`config.mk`:
```
export PLATFORM = ihp-sg13g2
export DESIGN_NAME = usb_fs_rx
export DESIGN_NICKNAME = d
export VERILOG_FILES = /design/src/rtl/usb_fs_rx.sv
export SDC_FILE = /design/constraint.sdc
export NUM_CORES = 1
export LEC_CHECK = 0
export BUFFER_PORTS_ARGS = -buffer_cell sg13g2_buf_2
export CAP_MARGIN = 20
export CELL_PAD_IN_SITES_DETAIL_PLACEMENT = 0
export CELL_PAD_IN_SITES_GLOBAL_PLACEMENT = 2
export CORE_ASPECT_RATIO = 1.4
export CORE_MARGIN = 30
export CORE_UTILIZATION = 44
export CTS_BUF_LIST = sg13g2_buf_16
export DETAILED_ROUTE_END_ITERATION = 10
export PLACE_DENSITY_LB_ADDON = 0.1
export SLEW_MARGIN = 20
export SYNTH_ARGS = -nofsm -noshare
export SYNTH_HDL_FRONTEND = slang
export SYNTH_SLANG_ARGS = --single-unit
```
`constraint.sdc`:
```
create_clock -name sys_clk -period 2.2 [get_ports sys_clk]
set_input_delay 0.11 -clock sys_clk [delete_from_list [all_inputs] [get_ports sys_clk]]
set_output_delay 0.11 -clock sys_clk [all_outputs]
set_load 0.02 [all_outputs]
```
`src/rtl/usb_fs_rx.sv`:
```
// Full-speed USB receive front end: pad synchronizer, DPLL-style bit sampler,
// NRZI decode, bit destuffing, SYNC/EOP framing and bus-reset detection.
module usb_fs_rx #(
    parameter int RESET_CYCLES = 120
) (
    input  logic       sys_clk,
    input  logic       sys_rst,
    input  logic       usb_d_p,
    input  logic       usb_d_n,
    output logic       rx_active,
    output logic       rx_valid,
    output logic [7:0] rx_data,
    output logic       rx_eop,
    output logic       rx_error,
    output logic       bus_reset
);

    localparam int CNT_W = (RESET_CYCLES < 1) ? 1 : $clog2(RESET_CYCLES + 1);
    localparam logic [CNT_W-1:0] RESET_LIMIT = CNT_W'(RESET_CYCLES);

    localparam logic [1:0] LINE_J   = 2'b10;
    localparam logic [1:0] LINE_K   = 2'b01;
    localparam logic [1:0] LINE_SE0 = 2'b00;

    typedef enum logic [2:0] {
        S_IDLE,
        S_SYNC,
        S_DATA,
        S_EOP,
        S_ABORT
    } state_t;

    // Synchronizer and bit sampler
    logic             r_dp_meta, r_dp_sync;
    logic             r_dn_meta, r_dn_sync;
    logic [1:0]       r_line_prev;
    logic [1:0]       r_phase;
    logic             r_prev_j;
    logic [CNT_W-1:0] r_se0_cnt;

    logic [1:0] w_line;
    logic [1:0] w_phase;
    logic       w_sample;
    logic       w_is_j, w_is_k, w_is_se0;
    logic       w_bit;

    // Framing FSM and datapath
    state_t     r_state;
    logic [7:0] r_shift;
    logic [2:0] r_bit_cnt;
    logic [2:0] r_ones;
    logic [1:0] r_zeros;
    logic       r_se0_seen;
    logic       r_rx_active;
    logic       r_rx_valid;
    logic [7:0] r_rx_data;
    logic       r_rx_eop;
    logic       r_rx_error;

    state_t     w_state_next;
    logic [7:0] w_shift_next;
    logic [2:0] w_bit_cnt_next;
    logic [2:0] w_ones_next;
    logic [1:0] w_zeros_next;
    logic       w_se0_seen_next;
    logic       w_active_next;
    logic       w_valid_next;
    logic [7:0] w_data_next;
    logic       w_eop_next;
    logic       w_error_next;

    assign w_line   = {r_dp_sync, r_dn_sync};
    assign w_is_j   = (w_line == LINE_J);
    assign w_is_k   = (w_line == LINE_K);
    assign w_is_se0 = (w_line == LINE_SE0);

    // Phase realigns on every line transition so the sample lands mid-bit.
    assign w_phase  = (w_line != r_line_prev) ? 2'd0 : r_phase + 2'd1;
    assign w_sample = (w_phase == 2'd2);
    assign w_bit    = (w_is_j == r_prev_j);

    always_ff @(posedge sys_clk) begin
        // NOTE: every register uses <= so all flops update from pre-edge values.
        if (sys_rst) begin
            r_dp_meta   <= 1'b1;
            r_dp_sync   <= 1'b1;
            r_dn_meta   <= 1'b0;
            r_dn_sync   <= 1'b0;
            r_line_prev <= LINE_J;
            r_phase     <= 2'd0;
            r_prev_j    <= 1'b1;
        end else begin
            r_dp_meta   <= usb_d_p;
            r_dp_sync   <= r_dp_meta;
            r_dn_meta   <= usb_d_n;
            r_dn_sync   <= r_dn_meta;
            r_line_prev <= w_line;
            r_phase     <= w_phase;
            if (w_sample && (w_is_j || w_is_k)) begin
                r_prev_j <= w_is_j;
            end
        end
    end

    always_ff @(posedge sys_clk) begin
        if (sys_rst) begin
            r_se0_cnt <= '0;
        end else if (w_is_se0) begin
            if (r_se0_cnt != RESET_LIMIT) begin
                r_se0_cnt <= r_se0_cnt + CNT_W'(1);
            end
        end else begin
            r_se0_cnt <= '0;
        end
    end

    always_ff @(posedge sys_clk) begin
        if (sys_rst) begin
            r_state     <= S_IDLE;
            r_shift     <= 8'h00;
            r_bit_cnt   <= 3'd0;
            r_ones      <= 3'd0;
            r_zeros     <= 2'd0;
            r_se0_seen  <= 1'b0;
            r_rx_active <= 1'b0;
            r_rx_valid  <= 1'b0;
            r_rx_data   <= 8'h00;
            r_rx_eop    <= 1'b0;
            r_rx_error  <= 1'b0;
        end else begin
            r_state     <= w_state_next;
            r_shift     <= w_shift_next;
            r_bit_cnt   <= w_bit_cnt_next;
            r_ones      <= w_ones_next;
            r_zeros     <= w_zeros_next;
            r_se0_seen  <= w_se0_seen_next;
            r_rx_active <= w_active_next;
            r_rx_valid  <= w_valid_next;
            r_rx_data   <= w_data_next;
            r_rx_eop    <= w_eop_next;
            r_rx_error  <= w_error_next;
        end
    end

    always_comb begin
        // NOTE: defaults first so every path assigns every output and no latch is inferred.
        w_state_next    = r_state;
        w_shift_next    = r_shift;
        w_bit_cnt_next  = r_bit_cnt;
        w_ones_next     = r_ones;
        w_zeros_next    = r_zeros;
        w_se0_seen_next = r_se0_seen;
        w_active_next   = r_rx_active;
        w_valid_next    = 1'b0;
        w_data_next     = r_rx_data;
        w_eop_next      = 1'b0;
        w_error_next    = 1'b0;

        if (w_sample) begin
            case (r_state)
                S_IDLE: begin
                    if (w_is_k) begin
                        w_state_next = S_SYNC;
                        w_zeros_next = 2'd0;
                    end
                end

                S_SYNC: begin
                    if (w_is_j || w_is_k) begin
                        if (!w_bit) begin
                            w_zeros_next = (r_zeros == 2'd3) ? 2'd3 : r_zeros + 2'd1;
                        end else if (r_zeros == 2'd3) begin
                            w_state_next   = S_DATA;
                            w_active_next  = 1'b1;
                            w_bit_cnt_next = 3'd0;
                            w_ones_next    = 3'd0;
                        end else begin
                            w_state_next = S_IDLE;
                        end
                    end else begin
                        w_state_next = S_IDLE;
                    end
                end

                S_DATA: begin
                    if (w_is_j || w_is_k) begin
                        if (r_ones == 3'd6) begin
                            // Six ones must be followed by a stuffed zero, which is dropped.
                            if (!w_bit) begin
                                w_ones_next = 3'd0;
                            end else begin
                                w_error_next    = 1'b1;
                                w_active_next   = 1'b0;
                                w_se0_seen_next = 1'b0;
                                w_state_next    = S_ABORT;
                            end
                        end else begin
                            w_shift_next   = {w_bit, r_shift[7:1]};
                            w_bit_cnt_next = r_bit_cnt + 3'd1;
                            w_ones_next    = w_bit ? r_ones + 3'd1 : 3'd0;
                            if (r_bit_cnt == 3'd7) begin
                                w_valid_next = 1'b1;
                                w_data_next  = {w_bit, r_shift[7:1]};
                            end
                        end
                    end else if (w_is_se0) begin
                        w_state_next = S_EOP;
                    end else begin
                        w_error_next    = 1'b1;
                        w_active_next   = 1'b0;
                        w_se0_seen_next = 1'b0;
                        w_state_next    = S_ABORT;
                    end
                end

                S_EOP: begin
                    if (w_is_j) begin
                        w_eop_next    = 1'b1;
                        w_error_next  = (r_bit_cnt != 3'd0);
                        w_active_next = 1'b0;
                        w_state_next  = S_IDLE;
                    end else if (!w_is_se0) begin
                        w_error_next    = 1'b1;
                        w_active_next   = 1'b0;
                        w_se0_seen_next = 1'b0;
                        w_state_next    = S_ABORT;
                    end
                end

                S_ABORT: begin
                    if (w_is_se0) begin
                        w_se0_seen_next = 1'b1;
                    end else if (w_is_j && r_se0_seen) begin
                        w_state_next = S_IDLE;
                    end
                end

                default: begin
                    w_state_next = S_IDLE;
                end
            endcase
        end
    end

    assign rx_active = r_rx_active;
    assign rx_valid  = r_rx_valid;
    assign rx_data   = r_rx_data;
    assign rx_eop    = r_rx_eop;
    assign rx_error  = r_rx_error;
    assign bus_reset = (r_se0_cnt == RESET_LIMIT);

endmodule

```
==> results of run 1 <==
[Yosys cell counts, types with 3 or more instances]
library cell and number:
sg13g2_inv_1 13, sg13g2_a221oi_1 5, sg13g2_a21oi_1 25, sg13g2_nor4_1 5, sg13g2_mux2_1 13, sg13g2_nor3_1 4
sg13g2_nor2b_1 18, sg13g2_buf_1 12, sg13g2_xnor2_1 6, sg13g2_or2_1 3, sg13g2_dfrbpq_1 47, sg13g2_xor2_1 5
sg13g2_a21o_1 10, sg13g2_nand2b_1 12, sg13g2_nor2_1 21, sg13g2_and3_1 3, sg13g2_nand3_1 23, sg13g2_nand4_1 7
sg13g2_o21ai_1 15, sg13g2_nand2_1 14
[critical path: stages, from the launching register on]
cell and delay (ns):
sg13g2_dfrbpq_1 0.21, sg13g2_buf_1 0.17, sg13g2_xnor2_1 0.16, sg13g2_nand4_1 0.33, sg13g2_a221oi_1 0.17, sg13g2_buf_1 0.17
sg13g2_nand3_1 0.10, sg13g2_buf_1 0.19, sg13g2_mux2_1 0.17
[registers in the layout (all words and copies together) (netlist names), 2 cells and up]
register	flops
r_bit_cnt	3
r_line_prev	2
r_ones	3
r_phase	2
r_se0_cnt	7
r_shift	7
r_state	3
r_zeros	2
rx_data	8
[layer usage]
| metal | GRT usage (%) | up-vias | share of wire, % |
|---|---|---|---|
| Metal3 | 5.765 | 14 | 38 |
| Metal5 | 0 | - | 0 |
| Metal4 | 0 | 0 | 1.2 |
| Metal1 | - | 1106 | - |
| Metal2 | 12.27 | 867 | 61 |
[cell families (layout without fill, tap and decap cells)]
kind of cell,count (synthesis),after routing
DFF,47,47
muxes,13,13
AOI/OAI and AO/OA,57,57
and+or+nand+nor,118,118
buffers and inverters,28,58
other,1,47
xor gates and xnor gates,11,11
[through the flow]
step	hold slack, ns	setup WS, ns	cell area [um2]	instances
after floorplan	0.2001	0.9420	4893	321
after global placement	0.2637	0.5137	5042	341
after detailed placement	0.2640	0.4636	5042	341
after CTS	0.08623	0.4340	5456	351
after global routing	0.09006	0.2603	5456	351
final	0.09895	0.4015	5456	351
[worst max-delay path by stage]
| stage | slack [ns] | from | end |
|---|---|---|---|
| 6_report | 0.40 | r_dp_sync$_SDFF_PP1_ | r_shift[4]$_SDFFE_PP0P_ |
| 5_1_grt | 0.26 | r_dp_sync$_SDFF_PP1_ | r_shift[2]$_SDFFE_PP0P_ |
| 4_1_cts | 0.43 | r_dp_sync$_SDFF_PP1_ | r_shift[4]$_SDFFE_PP0P_ |
| 3_5_place_dp | 0.46 | r_dp_sync$_SDFF_PP1_ | r_shift[6]$_SDFFE_PP0P_ |
| 3_3_place_gp | 0.51 | r_dp_sync$_SDFF_PP1_ | r_shift[3]$_SDFFE_PP0P_ |
| 2_1_floorplan | 0.94 | r_dp_sync$_SDFF_PP1_ | r_bit_cnt[0]$_SDFFE_PP0P_ |
[layout make-up]
cell class | count | area share [%]
clock buffers | 9 | 7.483
clock inverters | 1 | 0.09977
inverters | 13 | 1.297
multi-input cells | 199 | 37.48
flip-flops and latches | 47 | 42.20
tie cells | 47 | 6.252
repair buffers | 35 | 5.188
[cell usage in the layout, fill, tap and decap left out, drive strengths merged, types with 6 or more instances in the layout]
| master | n |
|---|---|
| a21o | 10 |
| a21oi | 25 |
| buf | 44 |
| dfrbpq | 47 |
| inv | 14 |
| mux2 | 13 |
| nand2 | 14 |
| nand2b | 12 |
| nand3 | 23 |
| nand4 | 7 |
| nor2 | 21 |
| nor2b | 18 |
| o21ai | 15 |
| tiehi | 47 |
| xnor2 | 6 |
[power breakdown]
group          internal [W]  switching [W]
combinational     0.0000179      0.0000420
sequential          0.00116     0.00000412
clock              0.000595       0.000252
==> out/summary.json, run 1 <==
{
  "min_from": {"value": "usb_d_n"},
  "clock_tree_from_tritoncts": {"value": "done"},
  "synth-main-ff-cell": {"value": "sg13g2_dfrbpq_1"},
  "ff2ff_setup_slack": {"value": 0.40, "unit": "ns"},
  "multiInputGateArea": {"value": 2045, "unit": "um2"},
  "p_leak": {"value": 308.6, "unit": "nW"},
  "pin_count": {"value": 17},
  "postRouteWirelength": {"value": 7859, "unit": "um"},
  "ff_latch_area": {"value": 2302, "unit": "um2"},
  "length_of_routed_wiring_on_metal2": {"value": 4767, "unit": "um"},
  "layout-drive-gt1-share": {"value": 7.123, "unit": "%"},
  "rr_startpoint": {"value": "r_dp_sync$_SDFF_PP1_"},
  "irDropWorstVdd": {"value": 4.518, "unit": "mV"},
  "clockRootBuffer": {"value": "sg13g2_buf_16"},
  "drt-wirelength-per-cell": {"value": 22.39, "unit": "um"},
  "placement.io_buffers": {"value": 16},
  "tns": {"value": 0, "unit": "ns"},
  "finalCritPeriodShare": {"value": 81.75, "unit": "%"},
  "grt_max_degree": {"value": 9},
  "gp_congestion": {"value": 0.4759},
  "cts.repair_timing.setup_buffer_count": {"value": 0},
  "r2r_cells": {"value": 8},
  "antenna_found_initial": {"value": 0},
  "synth_area_leaders": {"value": "sg13g2_dfrbpq_1 (50%), sg13g2_mux2_1 (5.2%), sg13g2_a21oi_1 (5.0%), sg13g2_nand3_1 (4.6%), sg13g2_nor2b_1 (3.6%)"},
  "hold_path_end": {"value": "r_dn_meta$_SDFF_PP0_"},
  "yosysUniqueCellTypes": {"value": 29},
  "fp.dieArea": {"value": 26350, "unit": "um2"},
  "min_path_type": {"value": "in -> reg"},
  "global_route_wire_length_before_repair": {"value": 12960, "unit": "um"},
  "pwr_density_cell": {"value": 379.6, "unit": "nW/um2"},
  "drv.max_cap_violation_count": {"value": 0},
  "crit_type": {"value": "reg -> reg"},
  "clk_latency": {"value": 0.16, "unit": "ns"},
  "synth-compound-area-share": {"value": 12.81, "unit": "%"},
  "avgViaCountPerCell": {"value": 5.661},
  "slew_headroom": {"value": 84.35, "unit": "%"},
  "coreArea": {"value": 10010, "unit": "um2"},
  "synth_largest_area_cell": {"value": "sg13g2_dfrbpq_1"},
  "post_cts_resized": {"value": 0},
  "synth_sequential_area_ratio": {"value": 50.50, "unit": "%"},
  "numClockSinks": {"value": 47},
  "fanout_violations": {"value": 0},
  "route.antenna.remaining_nets": {"value": 0},
  "worst_setup_path_end_kind": {"value": "flip-flop"},
  "first_iter_violations": {"value": 136},
  "post-layout-total-power": {"value": 0.002071, "unit": "W"},
  "outcome": {"value": "finished clean"},
  "timing.fmax": {"value": 556.0, "unit": "MHz"},
  "fin_nets": {"value": 356},
  "flow.area_growth_from_synthesis": {"value": 19.66, "unit": "%"},
  "first_global_vias": {"value": 2031},
  "clock_tree.buffer_depth": {"value": 2},
  "whs_path_depth": {"value": 2},
  "cp-start-kind": {"value": "flip-flop"},
  "multiplexer_share_of_the_synthesized_area": {"value": 5.173, "unit": "%"},
  "finish.utilization": {"value": 54.49, "unit": "%"},
  "antenna_cells_inserted": {"value": 0},
  "detail_route.first_pass.iterations": {"value": 4},
  "synthSimpleGateAreaFrac": {"value": 23.36, "unit": "%"},
  "globalRouteTotalUtil": {"value": 4.330, "unit": "%"},
  "yosysTopAreaCellShare": {"value": 50.50, "unit": "%"},
  "clock_skew": {"value": 0.002266, "unit": "ns"},
  "hpwlAfterDp": {"value": 6107, "unit": "um"},
  "cts_made_buffers": {"value": 9},
  "clock_tree.htree_level_count": {"value": 3},
  "synth-warning-count": {"value": 1},
  "clock_transition_time_at_the_flip_flop_clock_pins_of_the_worst_setup_and_hold_paths": {"value": 0.02, "unit": "ns"},
  "routed-wl-metal3": {"value": 2997, "unit": "um"},
  "worst_tran_pin_value": {"value": 0.3923, "unit": "ns"},
  "synth_area": {"value": 4560, "unit": "um2"},
  "cts_hold_buffers": {"value": 0},
  "postSynthCellCount": {"value": 275},
  "hold_viol_final": {"value": 0},
  "postSynthRegisterBits": {"value": 47},
  "reg2reg_to": {"value": "r_shift[4]$_SDFFE_PP0P_"},
  "gr-total-overflow": {"value": 0},
  "postSynthAreaPerCell": {"value": 16.58, "unit": "um2"},
  "vias": {"value": 1987},
  "n_tap_cell": {"value": 0},
  "rsz0062_at_grt": {"value": "no"},
  "setup_violation_total_in_the_final_timing_report": {"value": 0},
  "n_fill_cell": {"value": 575},
  "die_width": {"value": 146.0, "unit": "um"},
  "initial_utilization": {"value": 45.54, "unit": "%"},
  "route.metal4.wl": {"value": 94, "unit": "um"},
  "crit_required": {"value": 2.24, "unit": "ns"},
  "synth_xor_area_share": {"value": 3.502, "unit": "%"},
  "synth_comb_area_leader": {"value": "simple AND/OR/NAND/NOR gates"},
  "detail_route.drc_violations": {"value": 0},
  "drv_slew": {"value": 0},
  "worst-path-max-fanout": {"value": 8},
  "die-height": {"value": 180.5, "unit": "um"},
  "placement_rows": {"value": 31},
  "critPathArrivalTime": {"value": 1.84, "unit": "ns"},
  "finalCriticalPeriod": {"value": 1.799, "unit": "ns"}
}
Power figures use the tool's default switching activity.
==> inputs of run 2 (changes only) <==
--- a/config.mk
+++ b/config.mk
@@ -5,13 +5,14 @@
 export SDC_FILE = /design/constraint.sdc
 export NUM_CORES = 1
 export LEC_CHECK = 0
+export ABC_AREA = 1
 export BUFFER_PORTS_ARGS = -buffer_cell sg13g2_buf_2
 export CAP_MARGIN = 20
 export CELL_PAD_IN_SITES_DETAIL_PLACEMENT = 0
 export CELL_PAD_IN_SITES_GLOBAL_PLACEMENT = 2
 export CORE_ASPECT_RATIO = 1.4
 export CORE_MARGIN = 30
-export CORE_UTILIZATION = 44
+export CORE_UTILIZATION = 35
 export CTS_BUF_LIST = sg13g2_buf_16
 export DETAILED_ROUTE_END_ITERATION = 10
 export PLACE_DENSITY_LB_ADDON = 0.1
==> constraint.sdc (replaced) <==
create_clock -name sys_clk -period 1.6 [get_ports sys_clk]
set_input_delay 0.08 -clock sys_clk [delete_from_list [all_inputs] [get_ports sys_clk]]
set_output_delay 0.08 -clock sys_clk [all_outputs]
set_load 0.02 [all_outputs]
==> run 2 against run 1 <==
Against the previous run:
- power rose by 38%
- via count grew 0.60%
- synthesized area decreased by 4.2%
- fmax grew 28%
- cell area down 2.8%
- combinational power up 33%
- sequential power grew 39%
- sequential share of layout area rose by 1.2 points
- critical endpoint is now r_state[0]$_SDFFE_PP0P_
- global-route usage fell by 0.49 points
- register-to-register slack lost 0.20 ns
==> out/summary.json, run 2 <==
{
  "post-layout-total-power": {"value": 0.002858, "unit": "W", "change": "+38%"},
  "slew_headroom": {"value": 87.21, "unit": "%", "change": "+2.9 points"},
  "gp_congestion": {"value": 0.4756, "change": "about the same"},
  "n_fill_cell": {"value": 771, "change": "+34%"},
  "comb_power_share": {"value": 2.8, "unit": "%", "change": "about the same"},
  "antenna_found_initial": {"value": 0, "change": "unchanged"},
  "worst_tran_pin_value": {"value": 0.3208, "unit": "ns", "change": "-0.07149 ns"},
  "grt_max_degree": {"value": 9, "change": "unchanged"},
  "die-height": {"value": 192.2, "unit": "um", "change": "+6.5%"},
  "coreArea": {"value": 12090, "unit": "um2", "change": "+21%"},
  "clock_tree.buffer_depth": {"value": 2, "change": "unchanged"},
  "detail_route.first_pass.iterations": {"value": 4, "change": "unchanged"},
  "layout.cells.most_common": {"value": "sg13g2_nand2_1"},
  "yosysUniqueCellTypes": {"value": 23, "change": "-21%"},
  "r2r_cells": {"value": 7, "change": "-1"},
  "fin_nets": {"value": 382, "change": "+7.3%"},
  "synth-main-ff-cell": {"value": "sg13g2_dfrbpq_1"},
  "synth-warning-count": {"value": 1, "change": "unchanged"},
  "first_iter_violations": {"value": 60, "change": "-56%"},
  "gr-total-overflow": {"value": 0, "change": "unchanged"},
  "global_route_wire_length_before_repair": {"value": 12660, "unit": "um", "change": "-2.3%"},
  "fanout_violations": {"value": 0, "change": "unchanged"},
  "avgViaCountPerCell": {"value": 5.302, "change": "-6.3%"},
  "cts_hold_buffers": {"value": 0, "change": "unchanged"},
  "multiInputGateArea": {"value": 1820, "unit": "um2", "change": "-11%"},
  "vias": {"value": 1999, "change": "+0.60%"},
  "n_tap_cell": {"value": 0, "change": "unchanged"},
  "commonest_cells_in_the_synthesized_netlist": {"value": "sg13g2_nand2_1 (51), sg13g2_dfrbpq_1 (47), sg13g2_nor2_1 (39)"},
  "postRouteWirelength": {"value": 7744, "unit": "um", "change": "-1.5%"},
  "worst-path-max-fanout": {"value": 5, "change": "-3"},
  "cp-start-kind": {"value": "flip-flop"},
  "synth_sequential_area_ratio": {"value": 52.70, "unit": "%", "change": "+2.2 points"},
  "crit_required": {"value": 1.64, "unit": "ns", "change": "-0.60 ns"},
  "postSynthRegisterBits": {"value": 47, "change": "unchanged"},
  "power.clock.fraction": {"value": 41.0, "unit": "%", "change": "about the same"},
  "critPathArrivalTime": {"value": 1.44, "unit": "ns", "change": "-0.40 ns"},
  "whs_path_depth": {"value": 2, "change": "unchanged"},
  "synth_largest_area_cell": {"value": "sg13g2_dfrbpq_1"},
  "fp.dieArea": {"value": 29680, "unit": "um2", "change": "+13%"},
  "synth_area": {"value": 4369, "unit": "um2", "change": "-4.2%"},
  "finish.utilization": {"value": 43.86, "unit": "%", "change": "-11 points"},
  "detail_route.drc_violations": {"value": 0, "change": "unchanged"},
  "min_path_type": {"value": "in -> reg"},
  "clock_tree.htree_level_count": {"value": 3, "change": "unchanged"},
  "ff2ff_setup_slack": {"value": 0.20, "unit": "ns", "change": "-0.20 ns"},
  "cts.repair_timing.setup_buffer_count": {"value": 0, "change": "unchanged"},
  "first_global_vias": {"value": 2113, "change": "+4.0%"},
  "numClockSinks": {"value": 47, "change": "unchanged"},
  "antenna_cells_inserted": {"value": 0, "change": "unchanged"},
  "drt-wirelength-per-cell": {"value": 20.54, "unit": "um", "change": "-8.3%"},
  "rsz0062_at_grt": {"value": "no"},
  "worst_setup_path_end_kind": {"value": "flip-flop"},
  "finalCritPeriodShare": {"value": 87.49, "unit": "%", "change": "+5.7 points"},
  "placement_rows": {"value": 34, "change": "+9.7%"},
  "length_of_routed_wiring_on_metal2": {"value": 4508, "unit": "um", "change": "-5.4%"},
  "hpwlAfterDp": {"value": 6048, "unit": "um", "change": "-0.96%"},
  "globalRouteTotalUtil": {"value": 3.836, "unit": "%", "change": "-0.49 points"},
  "critPathSlowestCell": {"value": "sg13g2_dfrbpq_1"},
  "p_leak": {"value": 441.9, "unit": "nW", "change": "+43%"},
  "postSynthAreaPerCell": {"value": 14.61, "unit": "um2", "change": "-12%"},
  "setup_violation_total_in_the_final_timing_report": {"value": 0, "change": "unchanged"},
  "clock_transition_time_at_the_flip_flop_clock_pins_of_the_worst_setup_and_hold_paths": {"value": 0.02, "unit": "ns", "change": "about the same"},
  "fraction_of_power_consumed_by_sequential_logic": {"value": 56.2, "unit": "%", "change": "about the same"},
  "clockRootBuffer": {"value": "sg13g2_buf_16"},
  "placement.io_buffers": {"value": 16, "change": "unchanged"},
  "irDropWorstVdd": {"value": 6.521, "unit": "mV", "change": "+44%"},
  "clk_latency": {"value": 0.16, "unit": "ns", "change": "about the same"},
  "route.metal4.wl": {"value": 122, "unit": "um", "change": "+30%"},
  "tns": {"value": 0, "unit": "ns", "change": "unchanged"},
  "clock_tree_from_tritoncts": {"value": "done"},
  "route.antenna.remaining_nets": {"value": 0, "change": "unchanged"},
  "cts_made_buffers": {"value": 9, "change": "unchanged"},
  "cpPeakStageDelay": {"value": 0.25, "unit": "ns", "change": "-0.08 ns"},
  "intPower": {"value": 0.002440, "unit": "W", "change": "+38%"},
  "pwr_density_cell": {"value": 538.9, "unit": "nW/um2", "change": "+42%"},
  "die_width": {"value": 154.4, "unit": "um", "change": "+5.7%"},
  "drv_slew": {"value": 0, "change": "unchanged"},
  "initial_utilization": {"value": 36.13, "unit": "%", "change": "-9.4 points"},
  "hold_viol_final": {"value": 0, "change": "unchanged"},
  "layout-drive-gt1-share": {"value": 9.814, "unit": "%", "change": "+2.7 points"},
  "pin_count": {"value": 17, "change": "unchanged"},
  "timing.critical_path.cells": {"value": "xnor2_1 -> nand3_1 -> nor2_2 -> nand3_1 -> nand2_1 -> nand2_1 -> nor2_1"},
  "finalCriticalPeriod": {"value": 1.400, "unit": "ns", "change": "-0.3988 ns"},
  "largest_register_ff_count": {"value": 8, "change": "unchanged"},
  "outcome": {"value": "finished clean"},
  "ff_latch_area": {"value": 2302, "unit": "um2", "change": "unchanged"},
  "clock_skew": {"value": 0.002158, "unit": "ns", "change": "-0.0001078 ns"},
  "highest_count_cells_in_the_layout_ignoring_fill_and_taps": {"value": "sg13g2_nand2_1 (51), sg13g2_dfrbpq_1 (47), sg13g2_tiehi (47)"},
  "post_cts_resized": {"value": 0, "change": "unchanged"},
  "crit_type": {"value": "reg -> reg"},
  "postSynthCellCount": {"value": 299, "change": "+8.7%"},
  "sw_frac_of_total": {"value": 14.63, "unit": "%", "change": "+0.21 points"},
  "flow.area_growth_from_synthesis": {"value": 21.39, "unit": "%"},
  "synth_area_leaders": {"value": "sg13g2_dfrbpq_1 (53%), sg13g2_nand2_1 (8.5%), sg13g2_nand3_1 (6.9%), sg13g2_nor2_1 (6.5%), sg13g2_inv_1 (4.2%)"},
  "drv.max_cap_violation_count": {"value": 0, "change": "unchanged"},
  "timing.fmax": {"value": 714.4, "unit": "MHz", "change": "+28%"},
  "net_switching_power": {"value": 0.0004180, "unit": "W", "change": "+40%"},
  "routed-wl-metal3": {"value": 3113, "unit": "um", "change": "+3.9%"},
  "yosysMostFrequentCell": {"value": "sg13g2_nand2_1"},
  "yosysTopAreaCellShare": {"value": 52.70, "unit": "%", "change": "+2.2 points"}
}
[run 2: per-layer routing]
metal	vias to the layer above	GRT usage (%)	share of wire (%)
Metal2	864	10.41	58
Metal4	0	0	1.6
Metal1	1117	-	-
Metal3	18	5.523	40
Metal5	-	0	0
[run 2: through the flow]
| step | hold WS, ns | cells | instance area, um2 | setup WS (ns) |
|---|---|---|---|---|
| 4_1_cts | 0.05702 | 377 | 5303 | 0.2023 |
| 2_1_floorplan | 0.1701 | 345 | 4703 | 0.5292 |
| 3_5_place_dp | 0.2403 | 367 | 4890 | 0.2158 |
| 6_report | 0.07283 | 377 | 5303 | 0.2002 |
| 5_1_grt | 0.06232 | 377 | 5303 | 0.01729 |
| 3_3_place_gp | 0.2340 | 367 | 4890 | 0.2015 |
[run 2: logic make-up after synthesis]
logic type / share of synthesized area [%]
simple gates: 31.15
xor+xnor: 2.326
buf+inv: 5.482
other cells: 0.1661
flops: 52.70
compound gates: 8.179
[run 2: critical path, delay by kind of cell, from the launching register on]
| family | cells | cell delay, ns |
|---|---|---|
| DFF | 1 | 0.25 |
| and+or+nand+nor | 6 | 0.86 |
| xor gates and xnor gates | 1 | 0.18 |
[run 2: final timing paths]
check / startpoint / to
max reg2reg: r_dn_sync$_SDFF_PP0_ / r_state[0]$_SDFFE_PP0P_
max: r_dn_sync$_SDFF_PP0_ / r_state[0]$_SDFFE_PP0P_
min: usb_d_n / r_dn_meta$_SDFF_PP0_
min reg2reg: r_dn_meta$_SDFF_PP0_ / r_dn_sync$_SDFF_PP0_
[run 2: power by group through the flow]
stage | Sequential, W | Combinational, W | Clock [W]
detailed placement | 0.00162 | 0.0000792 | 0
CTS | 0.00161 | 0.0000796 | 0.00120
global placement | 0.00162 | 0.0000794 | 0
floorplan | 0.00162 | 0.0000578 | 0
finish | 0.00161 | 0.0000795 | 0.00117
global route | 0.00161 | 0.0000915 | 0.00124
[run 2: layout make-up]
class	count	area share [%]
sequential	47	43.41
multi-input combinational	210	34.31
clock buffer	9	7.698
tie	47	6.432
timing repair buffer	26	4.140
inverter	37	3.900
clock inverter	1	0.1026
==> inputs of run 3 (changes only) <==
--- a/config.mk
+++ b/config.mk
@@ -15,7 +15,7 @@
 export CORE_UTILIZATION = 35
 export CTS_BUF_LIST = sg13g2_buf_16
 export DETAILED_ROUTE_END_ITERATION = 10
-export PLACE_DENSITY_LB_ADDON = 0.1
+export PLACE_DENSITY = 0.85
 export SLEW_MARGIN = 20
 export SYNTH_ARGS = -nofsm -noshare
 export SYNTH_HDL_FRONTEND = slang
==> run 3 against run 2 <==
Against the previous run:
- worst hold slack worse by 0.0025 ns
- utilization is 0.060 points higher
- non-clock buffer count grew 1
- combinational power grew 2.9%
- clock skew grew 0.0045 ns
- clock power barely moved
- first-iteration DRC count increased by 43%
- fmax rose by 0.17%
- global-route usage is 0.064 points lower
- sequential power about the same
- critical endpoint is now rx_data[5]$_SDFFE_PP0P_
- highest routed layer unchanged
==> out/summary.json, run 3 (synthesized netlist as in run 2, its figures left out) <==
{
  "worst_tran_pin_value": {"value": 0.3298, "unit": "ns", "change": "+0.008982 ns"},
  "grt_max_degree": {"value": 9, "change": "unchanged"},
  "min_from": {"value": "usb_d_n"},
  "finalCritPeriodShare": {"value": 87.34, "unit": "%", "change": "-0.15 points"},
  "antenna_cells_inserted": {"value": 0, "change": "unchanged"},
  "route.antenna.remaining_nets": {"value": 0, "change": "unchanged"},
  "whs_path_depth": {"value": 2, "change": "unchanged"},
  "first_iter_violations": {"value": 86, "change": "+43%"},
  "drt-wirelength-per-cell": {"value": 19.87, "unit": "um", "change": "-3.3%"},
  "clock_skew": {"value": 0.006698, "unit": "ns", "change": "+0.004540 ns"},
  "critPathArrivalTime": {"value": 1.42, "unit": "ns", "change": "-0.02 ns"},
  "cts.repair_timing.setup_buffer_count": {"value": 0, "change": "unchanged"},
  "length_of_routed_wiring_on_metal2": {"value": 4279, "unit": "um", "change": "-5.1%"},
  "hold_path_end": {"value": "r_dn_meta$_SDFF_PP0_"},
  "largest_register_ff_count": {"value": 8, "change": "unchanged"},
  "globalRouteTotalUtil": {"value": 3.772, "unit": "%", "change": "-0.064 points"},
  "antenna_found_initial": {"value": 0, "change": "unchanged"},
  "finalCriticalPeriod": {"value": 1.397, "unit": "ns", "change": "-0.002374 ns"},
  "rsz0062_at_grt": {"value": "no"},
  "layout.cells.most_common": {"value": "sg13g2_nand2_1"},
  "post-layout-total-power": {"value": 0.002858, "unit": "W", "change": "about the same"},
  "r2r_cells": {"value": 7, "change": "unchanged"},
  "crit_path_frequent_cell": {"value": "sg13g2_nand2_2"},
  "numClockSinks": {"value": 47, "change": "unchanged"},
  "crit_required": {"value": 1.63, "unit": "ns", "change": "about the same"},
  "highest_count_cells_in_the_layout_ignoring_fill_and_taps": {"value": "sg13g2_nand2_1 (51), sg13g2_dfrbpq_1 (47), sg13g2_tiehi (47)"},
  "slew_headroom": {"value": 86.85, "unit": "%", "change": "-0.36 points"},
  "die-height": {"value": 192.2, "unit": "um", "change": "unchanged"},
  "avgViaCountPerCell": {"value": 5.429, "change": "+2.4%"},
  "critPathTopFamily": {"value": "simple AND/OR/NAND/NOR gates"},
  "critPathSlowestCell": {"value": "sg13g2_dfrbpq_1"},
  "placement_rows": {"value": 34, "change": "unchanged"},
  "global_route_wire_length_before_repair": {"value": 12610, "unit": "um", "change": "-0.39%"},
  "clk_latency": {"value": 0.17, "unit": "ns", "change": "about the same"},
  "fp.dieArea": {"value": 29680, "unit": "um2", "change": "unchanged"},
  "first_global_vias": {"value": 2096, "change": "-0.80%"},
  "min_path_type": {"value": "in -> reg"},
  "detail_route.drc_violations": {"value": 0, "change": "unchanged"},
  "cts_made_buffers": {"value": 9, "change": "unchanged"},
  "rr_startpoint": {"value": "r_dp_sync$_SDFF_PP1_"},
  "postRouteWirelength": {"value": 7509, "unit": "um", "change": "-3.0%"},
  "p_leak": {"value": 438.9, "unit": "nW", "change": "-0.69%"},
  "drv_slew": {"value": 0, "change": "unchanged"},
  "outcome": {"value": "finished clean"},
  "timing.fmax": {"value": 715.6, "unit": "MHz", "change": "+0.17%"},
  "post_cts_resized": {"value": 0, "change": "unchanged"},
  "tns": {"value": 0, "unit": "ns", "change": "unchanged"},
  "clockRootBuffer": {"value": "sg13g2_buf_16"},
  "cp-start-kind": {"value": "flip-flop"},
  "n_tap_cell": {"value": 0, "change": "unchanged"},
  "pin_count": {"value": 17, "change": "unchanged"},
  "routed-wl-metal3": {"value": 3046, "unit": "um", "change": "-2.2%"},
  "clock_tree.buffer_depth": {"value": 2, "change": "unchanged"},
  "ff2ff_setup_slack": {"value": 0.20, "unit": "ns", "change": "about the same"},
  "worst-path-max-fanout": {"value": 6, "change": "+1"},
  "clock_tree_from_tritoncts": {"value": "done"},
  "layout-drive-gt1-share": {"value": 9.788, "unit": "%", "change": "-0.026 points"},
  "fin_nets": {"value": 383, "change": "+0.26%"},
  "clock_transition_time_at_the_flip_flop_clock_pins_of_the_worst_setup_and_hold_paths": {"value": 0.02, "unit": "ns", "change": "about the same"},
  "detail_route.first_pass.iterations": {"value": 4, "change": "unchanged"},
  "crit_type": {"value": "reg -> reg"},
  "die_width": {"value": 154.4, "unit": "um", "change": "unchanged"},
  "irDropWorstVdd": {"value": 11.94, "unit": "mV", "change": "+83%"},
  "worst_setup_path_end_kind": {"value": "flip-flop"},
  "initial_utilization": {"value": 36.13, "unit": "%", "change": "unchanged"},
  "hold_viol_final": {"value": 0, "change": "unchanged"},
  "timing.critical_path.cells": {"value": "xnor2_1 -> nand2_1 -> nor2b_1 -> nand2_2 -> nor2_2 -> nand2_2 -> o21ai_1"},
  "placement.io_buffers": {"value": 16, "change": "unchanged"},
  "drv.max_cap_violation_count": {"value": 0, "change": "unchanged"},
  "coreArea": {"value": 12090, "unit": "um2", "change": "unchanged"},
  "route.metal4.wl": {"value": 183, "unit": "um", "change": "+50%"},
  "gp_congestion": {"value": 0.4712, "change": "-0.93%"},
  "cpPeakStageDelay": {"value": 0.25, "unit": "ns", "change": "about the same"},
  "gr-total-overflow": {"value": 0, "change": "unchanged"},
  "pwr_density_cell": {"value": 538.2, "unit": "nW/um2", "change": "-0.13%"},
  "setup_violation_total_in_the_final_timing_report": {"value": 0, "change": "unchanged"},
  "vias": {"value": 2052, "change": "+2.7%"},
  "flow.area_growth_from_synthesis": {"value": 21.55, "unit": "%"},
  "worstPathBufferInverterCount": {"value": 0, "change": "unchanged"},
  "cts_hold_buffers": {"value": 0, "change": "unchanged"},
  "hpwlAfterDp": {"value": 5890, "unit": "um", "change": "-2.6%"},
  "clock_tree.htree_level_count": {"value": 3, "change": "unchanged"},
  "fanout_violations": {"value": 0, "change": "unchanged"},
  "reg2reg_to": {"value": "rx_data[5]$_SDFFE_PP0P_"}
}
run 3: changes by cell type in the layout (fill, tap and decap cells not counted), sizes merged:
cell and change:
buf +1
run 3: how the worst max path moves through the flow:
stage                              endpoint  depth (start not counted)  slack, ns                  from
finish              rx_data[5]$_SDFFE_PP0P_                          7       0.20  r_dp_sync$_SDFF_PP1_
detailed placement  rx_data[5]$_SDFFE_PP0P_                          7       0.18  r_dp_sync$_SDFF_PP1_
global route        rx_data[5]$_SDFFE_PP0P_                          7       0.02  r_dn_sync$_SDFF_PP0_
global placement    rx_data[5]$_SDFFE_PP0P_                          7       0.17  r_dp_sync$_SDFF_PP1_
floorplan            r_ones[0]$_SDFFE_PP0P_                          8       0.53  r_dp_sync$_SDFF_PP1_
CTS                 rx_data[5]$_SDFFE_PP0P_                          7       0.15  r_dp_sync$_SDFF_PP1_
run 3: final cells by class:
type	instances	area (um2)
tie cells	47	341.1
clock buffers	9	408.2
multi-input cells	210	1820
flip-flops and latches	47	2302
clock inverters	1	5.443
repair buffers	27	226.8
inverters	37	206.8
fillers	781	6780
run 3: per-layer routing:
layer	GRT usage (%)	part of all wire, %
Metal2	10.36	57
Metal3	5.299	41
Metal4	0.04633	2.4
Metal5	0	0
run 3: through the flow:
stage          cells  hold slack (ns)  util [%]  instance area, um2  setup slack, ns
5_1_grt          378          0.05532     43.92                5311          0.01504
4_1_cts          378          0.05602     43.92                5311           0.1495
2_1_floorplan    345           0.1701         -                4703           0.5292
3_5_place_dp     368           0.2407     40.50                4897           0.1799
6_report         378          0.07033     43.92                5311           0.2026
3_3_place_gp     368           0.2394     40.50                4897           0.1704
run 3: where the power goes:
group | internal, W | switching, W
combinational | 0.0000230 | 0.0000587
sequential | 0.00160 | 0.00000768
clock | 0.000818 | 0.000351
total | 0.00244 | 0.000418
run 3: worst reg2reg max path, stage by stage, from the launching register on:
cell and delay [ns]:
sg13g2_dfrbpq_1 0.25, sg13g2_xnor2_1 0.16, sg13g2_nand2_1 0.08, sg13g2_nor2b_1 0.21
sg13g2_nand2_2 0.16, sg13g2_nor2_2 0.15, sg13g2_nand2_2 0.14, sg13g2_o21ai_1 0.13
